<file path="src/rtl/hier_node_bcast.sv">
// Hierarchy node: broadcasts one command to the enabled child slots, XOR-merges
// one response per child and returns a single combined response upstream.
module hier_node_bcast #(
   parameter int NUM_CHILD = 10,
   parameter int DATA_W    = 32,
   parameter int TIMEOUT   = 255
) (
   input  logic                        clk,
   input  logic                        rst,
   input  logic                        cmd_valid,
   output logic                        cmd_ready,
   input  logic [DATA_W-1:0]           cmd_data,
   input  logic [NUM_CHILD-1:0]        en_mask,
   output logic [NUM_CHILD-1:0]        ch_valid,
   output logic [DATA_W-1:0]           ch_data,
   input  logic [NUM_CHILD-1:0]        ch_ready,
   input  logic [NUM_CHILD-1:0]        rsp_in_valid,
   input  logic [NUM_CHILD*DATA_W-1:0] rsp_in_data,
   output logic                        rsp_valid,
   input  logic                        rsp_ready,
   output logic [DATA_W-1:0]           rsp_data,
   output logic [NUM_CHILD-1:0]        rsp_mask,
   output logic                        rsp_timeout
);

   // A zero TIMEOUT still needs a legal one-bit counter.
   localparam int TMO_W = (TIMEOUT < 1) ? 1 : $clog2(TIMEOUT + 1);
   localparam logic [TMO_W-1:0] TMO_LAST = TMO_W'((TIMEOUT > 0) ? TIMEOUT - 1 : 0);
   localparam logic [TMO_W-1:0] TMO_SAT  = {TMO_W{1'b1}};

   typedef enum logic [1:0] {
      S_IDLE  = 2'd0,
      S_ISSUE = 2'd1,
      S_WAIT  = 2'd2,
      S_RESP  = 2'd3
   } state_t;

   state_t                r_state;
   state_t                w_state_next;
   logic [DATA_W-1:0]     r_ch_data;
   logic [NUM_CHILD-1:0]  r_issue_pend;
   logic [NUM_CHILD-1:0]  r_resp_pend;
   logic [DATA_W-1:0]     r_acc;
   logic [NUM_CHILD-1:0]  r_got_mask;
   logic [TMO_W-1:0]      r_tmo_cnt;
   logic                  r_timeout;

   logic                  w_active;
   logic [NUM_CHILD-1:0]  w_ch_valid;
   logic [NUM_CHILD-1:0]  w_issue_hs;
   logic [NUM_CHILD-1:0]  w_cap;
   logic [NUM_CHILD-1:0]  w_issue_left;
   logic [NUM_CHILD-1:0]  w_resp_left;
   logic [DATA_W-1:0]     w_slice [NUM_CHILD];
   logic [DATA_W-1:0]     w_cap_xor;
   logic                  w_done;
   logic                  w_tmo_hit;

   assign w_active     = (r_state == S_ISSUE) || (r_state == S_WAIT);
   assign w_ch_valid   = (r_state == S_ISSUE) ? r_issue_pend : '0;
   assign w_issue_hs   = w_ch_valid & ch_ready;
   assign w_cap        = w_active ? (rsp_in_valid & r_resp_pend) : '0;
   assign w_issue_left = r_issue_pend & ~w_issue_hs;
   assign w_resp_left  = r_resp_pend & ~w_cap;
   assign w_done       = (w_issue_left == '0) && (w_resp_left == '0);
   assign w_tmo_hit    = (TIMEOUT != 0) && w_active && (r_tmo_cnt == TMO_LAST) && !w_done;

   // Each captured child contributes its slice; non-captured slices are zero.
   generate
      for (genvar gi = 0; gi < NUM_CHILD; gi++) begin : g_slice
         assign w_slice[gi] = w_cap[gi] ? rsp_in_data[gi*DATA_W +: DATA_W] : '0;
      end
   endgenerate

   always_comb begin
      w_cap_xor = '0;
      for (int i = 0; i < NUM_CHILD; i++) begin
         w_cap_xor = w_cap_xor ^ w_slice[i];
      end
   end

   always_comb begin
      w_state_next = r_state;
      case (r_state)
         S_IDLE: begin
            if (cmd_valid) begin
               w_state_next = (en_mask == '0) ? S_RESP : S_ISSUE;
            end
         end
         S_ISSUE: begin
            if (w_done || w_tmo_hit) begin
               w_state_next = S_RESP;
            end else if (w_issue_left == '0) begin
               w_state_next = S_WAIT;
            end
         end
         S_WAIT: begin
            if (w_done || w_tmo_hit) begin
               w_state_next = S_RESP;
            end
         end
         S_RESP: begin
            if (rsp_ready) begin
               w_state_next = S_IDLE;
            end
         end
         default: w_state_next = S_IDLE;
      endcase
   end

   always_ff @(posedge clk) begin
      if (rst) begin
         r_state <= S_IDLE;
      end else begin
         r_state <= w_state_next;
      end
   end

   always_ff @(posedge clk) begin
      if (rst) begin
         r_ch_data    <= '0;
         r_issue_pend <= '0;
         r_resp_pend  <= '0;
         r_acc        <= '0;
         r_got_mask   <= '0;
         r_tmo_cnt    <= '0;
         r_timeout    <= 1'b0;
      end else if (r_state == S_IDLE) begin
         if (cmd_valid) begin
            r_ch_data    <= cmd_data;
            r_issue_pend <= en_mask;
            r_resp_pend  <= en_mask;
            r_acc        <= '0;
            r_got_mask   <= '0;
            r_tmo_cnt    <= '0;
            r_timeout    <= 1'b0;
         end
      end else if (w_active) begin
         // Captures in the abort cycle still land; outstanding bookkeeping is dropped.
         r_issue_pend <= w_tmo_hit ? '0 : w_issue_left;
         r_resp_pend  <= w_tmo_hit ? '0 : w_resp_left;
         r_acc        <= r_acc ^ w_cap_xor;
         r_got_mask   <= r_got_mask | w_cap;
         r_timeout    <= w_tmo_hit;
         if (r_tmo_cnt != TMO_SAT) begin
            r_tmo_cnt <= r_tmo_cnt + 1'b1;
         end
      end
   end

   assign cmd_ready   = (r_state == S_IDLE);
   assign ch_valid    = w_ch_valid;
   assign ch_data     = r_ch_data;
   assign rsp_valid   = (r_state == S_RESP);
   assign rsp_data    = r_acc;
   assign rsp_mask    = r_got_mask;
   assign rsp_timeout = r_timeout;

endmodule

</file>
<file path="config.mk">
export PLATFORM = ihp-sg13g2
export DESIGN_NAME = hier_node_bcast
export DESIGN_NICKNAME = d
export VERILOG_FILES = /design/src/rtl/hier_node_bcast.sv
export SDC_FILE = /design/constraint.sdc
export NUM_CORES = 1
export LEC_CHECK = 0
export BUFFER_PORTS_ARGS = -buffer_cell sg13g2_buf_2
export CORE_AREA = 18 18 265 268
export CTS_CLUSTER_SIZE = 8
export DETAILED_ROUTE_END_ITERATION = 10
export DIE_AREA = 0 0 283 286
export MAX_ROUTING_LAYER = Metal4
export SLEW_MARGIN = 20
export SYNTH_ARGS = -nofsm -noshare
export SYNTH_HDL_FRONTEND = slang
export SYNTH_SLANG_ARGS = --single-unit
export TNS_END_PERCENT = 100
</file>
<file path="constraint.sdc">
create_clock -name clk -period 3.03 [get_ports clk]
set_clock_uncertainty 0.1 [all_clocks]
set_input_delay 0.606 -clock clk [delete_from_list [all_inputs] [get_ports clk]]
set_output_delay 0.606 -clock clk [all_outputs]
set_load 0.02 [all_outputs]
</file>
After elaboration in Yosys (flattened, before gate mapping) --
Cells that the tools add are included. Widths: inputs -> output; s select.
Operators by class: bitwise logic cells 17, reduce and logical (&&, ||, !) cells 16, add/subtract/negate cells 1, eq/ne operators 9, multiplexer cells 39
Operators by type and width (count):
- $mux 32 | 13
- $xor 32x32->32 | 10
- $mux 10 | 12
- $and 10x10->10 | 4
- $mux 8 | 4
- $logic_not 10->1 | 3
- $not 10->10 | 2
- $mux 2 | 6
- $or 10x10->10 | 1
- $add 8x1->8 const B | 1
- $eq 8x8->1 const B | 1
- $ne 8x8->1 const B | 1
- $pmux 2 s4 | 1
- $eq 2x2->1 const B | 2
- $ne 2x1->1 const B | 2
- $reduce_and 2->1 | 2
- $reduce_and 4->1 | 1
- $reduce_bool 2->1 | 2
- $logic_and 1x1->1 | 3
- $mux 1 | 3
- $ne 3x1->1 const B | 1
- $reduce_and 3->1 | 1
- $eq 2x1->1 const B | 1
- $logic_not 2->1 | 1
- 3 further kinds | 4
Storage, ports and cells: register bits after elaboration 105, output and inout bits 87, input bits 386

Longest topological paths before layout --
Gate-level depths: netlist of run 1.
word-level depth 16, gate-level depth with buffers 12, mapped depth without buffers 8

Worst setup path after synthesis of run 1 --
No wires, ideal clock.
path kind input port to flip-flop, start input rsp_in_valid[4], end register r_resp_pend[9], arrival time 1.656 ns, setup time 0.127 ns, setup slack 1.147 ns, stages on the path 10, data required time 2.803 ns, path buffers 3, cells stage by stage buf_1 -> inv_1 -> o21ai_1 -> and4_1 -> nand4_1 -> o21ai_1 -> buf_4 -> nand3b_1 -> buf_4 -> o21ai_1
Between the ends: word-level cells in the longest chain between the ends 11
Ends and longest elaborated chain:
- start, declared | line 17 | input logic [NUM_CHILD-1:0] rsp_in_valid,
- $and 10x10->10 | line 62 | assign w_cap = w_active ? (rsp_in_valid & r_resp_pend) : '0;
- $mux 10 | line 62
- $not 10->10 | line 64 | assign w_resp_left = r_resp_pend & ~w_cap;
- $and 10x10->10 | line 64
- $logic_not 10->1 | line 65 | assign w_done = (w_issue_left == '0) && (w_resp_left == '0);
- $logic_and 1x1->1 | line 65
- $logic_not 1->1 | line 66 | assign w_tmo_hit = (TIMEOUT != 0) && w_active && (r_tmo_cnt == TMO_LAST) && !w_done;
- $logic_and 1x1->1 | line 66
- $mux 10 | line 141 | r_resp_pend <= w_tmo_hit ? '0 : w_resp_left;
- $mux 10 | line 138 | end else if (w_active) begin
- $mux 10 | line 128 | end else if (r_state == S_IDLE) begin
- end signal, assigned | line 132 | r_resp_pend <= en_mask;
- end signal, assigned | line 141
- end, declared | line 42 | logic [NUM_CHILD-1:0] r_resp_pend;
Every way passes these cells. The select of a mux whose other input is x is not followed. A chain may end at the register's enable or synchronous reset.

Worst setup path in the final report of run 1 --
start register r_state[0], end register r_acc[23] (netlist: rsp_data[23])
Between the ends: word-level cells in the longest chain between the ends 16, elaborated cells between the ends (all ways) 30, those cells by class eq/ne (3); mux (13); bitwise (10); reduce/logical (4)
Ends and longest elaborated chain:
- start, declared | line 38 | state_t r_state;
- start signal, assigned | line 115 | r_state <= w_state_next;
- $eq 2x1->1 / $eq 2x2->1 (equally long branches) | line 59 | assign w_active = (r_state == S_ISSUE) || (r_state == S_WAIT);
- $logic_or 1x1->1 | line 59
- $mux 10 | line 62
- $mux 32 | line 71 | assign w_slice[gi] = w_cap[gi] ? rsp_in_data[gi*DATA_W +: DATA_W] : '0;
- $xor 32x32->32 (9 in a row) | line 78 | w_cap_xor = w_cap_xor ^ w_slice[i];
- $xor 32x32->32 | line 142 | r_acc <= r_acc ^ w_cap_xor;
- $mux 32 | line 138
- $mux 32 | line 128
- end signal, assigned | line 142
- end, declared | line 43 | logic [DATA_W-1:0] r_acc;
Parallel ways exist; a longest one is shown, timed or not. The select of a mux whose other input is x is not followed.

==> results of run 1 <==
[layout by cell type, fill, tap and decap left out, drive strengths merged, types with 47 or more instances in the layout]
master / n
a21oi: 47
and4: 148
buf: 649
dfrbpq: 105
nand2: 228
nand4: 85
o21ai: 60
tiehi: 105
xnor2: 277
xor2: 50
[critical path: cells and delay by family, from the launching register on]
family,cells,cell delay (ps)
compound gates,1,90
xor+xnor,5,860
buf+inv,5,870
flops,1,280
simple gates,1,160
[metal layers]
metal	routed length (um)	up-vias
Metal1	-	5611
Metal3	35800	480
Metal5	0	-
Metal2	33700	5537
Metal4	4900	0
[report_power, final]
part,internal (W),switching [W]
combinational,0.000871,0.00155
clock,0.000800,0.000477
sequential,0.00218,0.000146
[sequential cells by signal (all words and copies together), names as in the netlist]
name and cells:
ch_data 32, rsp_data 32, r_issue_pend 10, r_resp_pend 10
rsp_mask 10, r_tmo_cnt 8, r_state 2, rsp_timeout 1
[cell type report]
type                            count  share of cell area, %
Clock buffer                       17                   3.14
Clock inverter                      7                  0.160
Tie cell                          105                   3.19
Timing Repair Buffer              632                   22.8
Sequential cell                   105                   21.5
Inverter                           12                  0.273
Multi-Input combinational cell   1019                   48.9
[stage by stage]
stage / worst slack, ps / cell area [um^2] / hold WS [ps] / power [W]
after floorplan: 1150 / 18800 / 167 / 0.00386
after global placement: 678 / 23100 / 181 / 0.00466
after detailed placement: 617 / 23100 / 182 / 0.00471
after CTS: 566 / 23900 / 191 / 0.00600
after global routing: 377 / 23900 / 213 / 0.00631
final: 525 / 23900 / 190 / 0.00603
[kinds of logic (layout without fill, tap and decap cells)]
group                     after synthesis  in the layout  share of synthesized area [%]
DFF                                   105            105                           28.5
and+or+nand+nor                       556            556                           31.2
buffers and inverters                 148            668                           6.66
xor gates and xnor gates              327            327                           26.3
other                                   1            105                         0.0403
AOI/OAI and AO/OA                     136            136                           7.20
[worst max-delay path by stage]
| stage | startpoint | to | slack [ps] |
|---|---|---|---|
| 2_1_floorplan | rsp_in_valid[4] | r_resp_pend[9]$_SDFFE_PP0P_ | 1150 |
| 3_5_place_dp | r_state[1]$_SDFFE_PP0P_ | rsp_data[23]$_SDFFE_PP0P_ | 620 |
| 5_1_grt | r_state[1]$_SDFFE_PP0P_ | rsp_data[23]$_SDFFE_PP0P_ | 380 |
| 3_3_place_gp | r_state[1]$_SDFFE_PP0P_ | rsp_data[23]$_SDFFE_PP0P_ | 680 |
| 6_report | r_state[0]$_SDFFE_PP0P_ | rsp_data[23]$_SDFFE_PP0P_ | 530 |
| 4_1_cts | r_state[1]$_SDFFE_PP0P_ | rsp_data[23]$_SDFFE_PP0P_ | 570 |
[synth_stat cells, types with 2 or more instances]
cell type,n,area [um^2]
inv_1,12,65.3
nand3_1,4,36.3
and2_1,15,136
nor3_1,11,99.8
buf_4,2,29.0
xor2_1,50,726
a21o_1,3,38.1
nor4_1,4,43.5
buf_1,92,668
nand2_1,227,1650
or2_1,14,127
a21oi_1,47,426
nand3b_1,3,38.1
nor2b_1,9,81.6
xnor2_1,277,4020
and4_1,148,2150
dfrbpq_1,105,5140
buf_8,4,94.3
nand4_1,85,925
o21ai_1,60,544
nor2_1,21,152
a221oi_1,2,29.0
and3_1,9,114
buf_2,38,345
a22oi_1,24,260
==> impl_results.md, run 1 <==
* Status: complete, but fails checks
* Failing checks: fanout limit
* FF-to-FF Start: r_state[0]$_SDFFE_PP0P_
* Final WL at 74400 um
* Largest net degree at the start of global routing at 17
* Hold Path Origin: r_tmo_cnt[6]$_SDFFE_PP0P_
* Post_cts resized at 0
* GR peak layer: Metal2
* Crit Path Category: reg -> reg
* Multi-input gate area at 0.0117 mm^2
* TAP cells at 0
* Maximum Capacitance Violations at 0
* Fin nets at 2278
* Remaining Overflow, GRT at 0
* Register area share after synthesis at 28.5%
* FILL cells at 3915
* Fmax at roughly 0.4 GHz
* Hold path endpoint: r_tmo_cnt[6]$_SDFFE_PP0P_
* Final setup viols at 0
* Pwr dens at ~250 mW/mm^2
* Hold Fails Final Rpt at 0
* Clk Latency, worst-skew pair at 310 ps
* Die area at 0.0809 mm^2
* Synth unique cells at 32
* CTS Hold Buffers Added at 0
* Critical Path Most Common Cell: buf_1
* Crit-path max FO at 8
* Leak at around 2400 nW
* Worst setup EP type: register
* DPL Wire Length at between 60000 and 70000 um
* R2R setup slack at 530 ps
* Detailed Routing Iterations Pass 1 at 5
* H-tree depth at 4
* Final GP Congestion at 0.761
* CTS Sinks at 105
* Area Overhead vs Synth at 32.5%
* Cell Count Post-Placement at between 1500 and 2000
* DRC violation count after routing at 0
* Worst Max-Slew Pin Slew at approximately 600 ps
* Vias in the first global route at 11800
* Rows at 65
* Synthesis-stage register bit count at 105
* Core Area at 0.0606 mm^2
* Clk slew on worst S/H paths at 30 ps
* Synth warn at 1
* TritonCTS clock tree: done
* Metal2 Track Usage GR at 26.6%
* GR Util Metal4 at 1.26%
* Critical-path cell list: xor2_1 > buf_1 > buf_2 > buf_1 > buf_1 > buf_1 > nand4_1 > xor2_1 > xnor2_1 > xnor2_1 > xnor2_1 > o21ai_1
* Post-CTS setup buffer count at 0
* Metal3 usage at 19.8%
* RSZ-0062 raised after global routing: no
* Final core occ at about two fifths
* Share of layout cells above drive strength 1 at 26.1%
* Slowest-stage cell, CP: xor2_1
* Die Height at 286 um
* Reg2Reg Depth at 12
* I/O pins at 473
* Via count at between 10000 and 15000
* CTS Root Cell: buf_8
* Max-fanout violation count at 1
* Worst Hold Depth at 2
* Gate Count Post-Synth at around 1300
* CP max stage delay at 360 ps
* Final Max Slew Viols at 0
* Period utilization at 82.7%
* Port Buf Inserts at 472
* WP data required at 3110 ps
* WP data arrival at 2580 ps
* Fin cells at 1897
* Vias per inst at 6.13
* First-pass GRT wire length at 102000 um
* Mean area per synthesized cell at 14.2 um^2
* Slew HR at 76.1%
* Initial antenna violation count at 0
* Storage element area at just over 0.005 mm^2
* Setup TNS at 0 ps
* Post-synth top flop: dfrbpq_1
* Worst R2R End: rsp_data[23]$_SDFFE_PP0P_
* Die width at 283 um
* Max rail drop VDD at 0.0168 V
* Initial core utilization at 29.7%
* Total GRT Usage at between 15 and 20%
* Iter 0 DRT Violations at 974
* CTS buffer count at 17
* Worst Hold Class: reg -> reg
* Period minus WS final at 2500 ps
* Post-route ant nets at 0
* Startpoint Class: register
* Mapped Area at 0.0180 mm^2
* Max Root-Sink Buffers at 2
* Ant. Diodes at 0
* DR WL/cell at slightly below 40 um
(Power assumes the default switching activity.)
==> run 2, diff against run 1 <==
- clock period: 3.03 -> 2.5 ns (I/O delays scaled with it)
==> run 2 against run 1 <==
The flow still finishes with violations (fanout limit). Clock power is 21% higher. Count of clock-buffer cells in the layout stayed put. Non-clock buffer count is 10 higher. Critical path depth is 1 lower. Register-to-register slack worse by 160 ps. Sequential share of layout area is 0.14 points lower. Critical path type unchanged.
==> impl_results.md, run 2 (synthesis results as in run 1) <==
* Final WL at 73800 um (-0.77%)
* Die area at 0.0809 mm^2 (unchanged)
* Fin nets at 2288 (+0.44%)
* Worst Hold Class: reg -> reg
* Post-CTS setup buffer count at 0 (unchanged)
* Most frequent cells in the layout: buf_2 (485), xnor2_1 (277), nand2_1 (227), buf_1 (151), and4_1 (148)
* FILL cells at 3924 (+0.23%)
* Failing checks: fanout limit
* Routed wl Metal4 at 4640 um (-5.2%)
* Clk Latency, worst-skew pair at 310 ps (about the same)
* Vias in the first global route at 12000 (+1.9%)
* Remaining Overflow, GRT at 0 (unchanged)
* Storage element area at 0.00514 mm^2 (unchanged)
* FF-to-FF Start: r_state[0]$_SDFFE_PP0P_
* WP data required at 2560 ps (-550 ps)
* Rows at 65 (unchanged)
* Max Root-Sink Buffers at 2 (unchanged)
* Period minus WS final at 2130 ps (-371 ps)
* Period utilization at 85.4% (+2.7 points)
* Final GP Congestion at 0.757 (-0.50%)
* Detailed Routing Iterations Pass 1 at 5 (unchanged)
* Post_cts resized at 0 (unchanged)
* Hold Fails Final Rpt at 0 (unchanged)
* Worst setup EP type: register
* Max-fanout violation count at 1 (unchanged)
* DPL Wire Length at 63200 um (-0.60%)
* TAP cells at 0 (unchanged)
* Maximum Capacitance Violations at 0 (unchanged)
* CTS Root Cell: buf_8
* Hold Path Origin: ch_data[27]$_SDFFE_PP0P_
* Fmax at 0.469 GHz (+17%)
* Leak at 2390 nW (-0.51%)
* Worst R2R End: rsp_data[20]$_SDFFE_PP0P_
* Max layer used: Metal4
* Post-route ant nets at 0 (unchanged)
* Fin cells at 1907 (+0.53%)
* Worst Max-Slew Pin Slew at 520 ps (-80.4 ps)
* Crit-path max FO at 8 (unchanged)
* Die width at 283 um (unchanged)
* Hold path endpoint: ch_data[27]$_SDFFE_PP0P_
* Worst Hold Depth at 2 (unchanged)
* CTS buffer count at 17 (unchanged)
* CTS Hold Buffers Added at 0 (unchanged)
* Initial core utilization at 29.7% (unchanged)
* Clk slew on worst S/H paths at 30 ps (about the same)
* DRC violation count after routing at 0 (unchanged)
* Max rail drop VDD at 0.00806 V (-52%)
* Area Overhead vs Synth at 33.3%
* Cell Count Post-Placement at 1883 (+0.53%)
* Die Height at 286 um (unchanged)
* Share of layout cells above drive strength 1 at 26.8% (+0.75 points)
* Pwr dens at 305 mW/mm^2 (+21%)
* Ant. Diodes at 0 (unchanged)
* WP data arrival at 2200 ps (-380 ps)
* Status: complete, but fails checks
* Wl on Metal2 at 33700 um (about the same)
* Slew HR at 79.3% (+3.2 points)
* Routed length on Metal3 at 35500 um (-0.89%)
* First-pass GRT wire length at 101000 um (-0.76%)
* I/O pins at 473 (unchanged)
* Startpoint Class: register
* TritonCTS clock tree: done
* CTS Sinks at 105 (unchanged)
* Reg2Reg Depth at 11 (-1)
* R2R setup slack at 370 ps (-160 ps)
* Final setup viols at 0 (unchanged)
* Final Max Slew Viols at 0 (unchanged)
* Core Area at 0.0606 mm^2 (unchanged)
* Largest net degree at the start of global routing at 17 (unchanged)
* Setup TNS at 0 ps (unchanged)
* RSZ-0062 raised after global routing: no
* Via count at 11700 (+0.50%)
* Crit Path Category: reg -> reg
* Initial antenna violation count at 0 (unchanged)
* Vias per inst at 6.13 (about the same)
* DR WL/cell at 38.7 um (-1.3%)
* H-tree depth at 4 (unchanged)
* Multi-input gate area at 0.0117 mm^2 (unchanged)
* Iter 0 DRT Violations at 863 (-11%)
* Commonest non-fill, non-tap cell in the layout: buf_2
* Total GRT Usage at 16.1% (-0.13 points)
* Port Buf Inserts at 472 (unchanged)
==> run 2: cell types whose count changed in the layout (fill, tap and decap cells not counted), sizes merged <==
cell  before  now
buf      649  659
==> run 2: worst max path at each step <==
stage,startpoint,end,cells after the start
detailed placement,cmd_valid,rsp_data[20]$_SDFFE_PP0P_,8
global route,r_state[0]$_SDFFE_PP0P_,rsp_data[16]$_SDFFE_PP0P_,11
CTS,r_state[0]$_SDFFE_PP0P_,rsp_data[16]$_SDFFE_PP0P_,11
finish,r_state[0]$_SDFFE_PP0P_,rsp_data[20]$_SDFFE_PP0P_,11
floorplan,rsp_in_valid[4],r_resp_pend[9]$_SDFFE_PP0P_,10
global placement,rsp_in_valid[8],rsp_data[13]$_SDFFE_PP0P_,9
==> run 2: critical path, cell delays in order, from the launching register on <==
cell and delay, ps:
dfrbpq_1 200, xor2_1 160, buf_2 160, buf_1 190, buf_1 180, buf_1 150
and4_1 200, xor2_1 130, xnor2_1 180, xnor2_1 120, xnor2_1 110, o21ai_1 110
==> run 2: cell type report <==
class / instances / share of cell area [%]
flip-flops and latches: 105 / 21.4
repair buffers: 642 / 23.3
tie cells: 105 / 3.17
clock buffers: 17 / 3.12
inverters: 12 / 0.272
multi-input cells: 1019 / 48.6
clock inverters: 7 / 0.159
==> run 2: stage by stage <==
step	instance area [um^2]	util, %	hold WS, ps	setup WS, ps	total power (W)
final	24000	39.7	198	366	0.00734
after detailed placement	23200	38.4	192	385	0.00574
after floorplan	18800	-	167	723	0.00468
after global placement	23200	38.4	183	358	0.00570
after CTS	24000	39.7	201	377	0.00731
after global routing	24000	39.7	205	200	0.00771
==> run 2: where the power goes <==
group	internal (W)	switching, W
registers	0.00264	0.000177
clock network	0.000969	0.000577
logic	0.00109	0.00188
total	0.00470	0.00263
==> run 2: routing by layer <==
metal | vias up | GRT usage (%)
Metal1 | 5619 | -
Metal2 | 5574 | 26.3
Metal3 | 493 | 19.7
Metal4 | 0 | 1.16
Metal5 | - | -
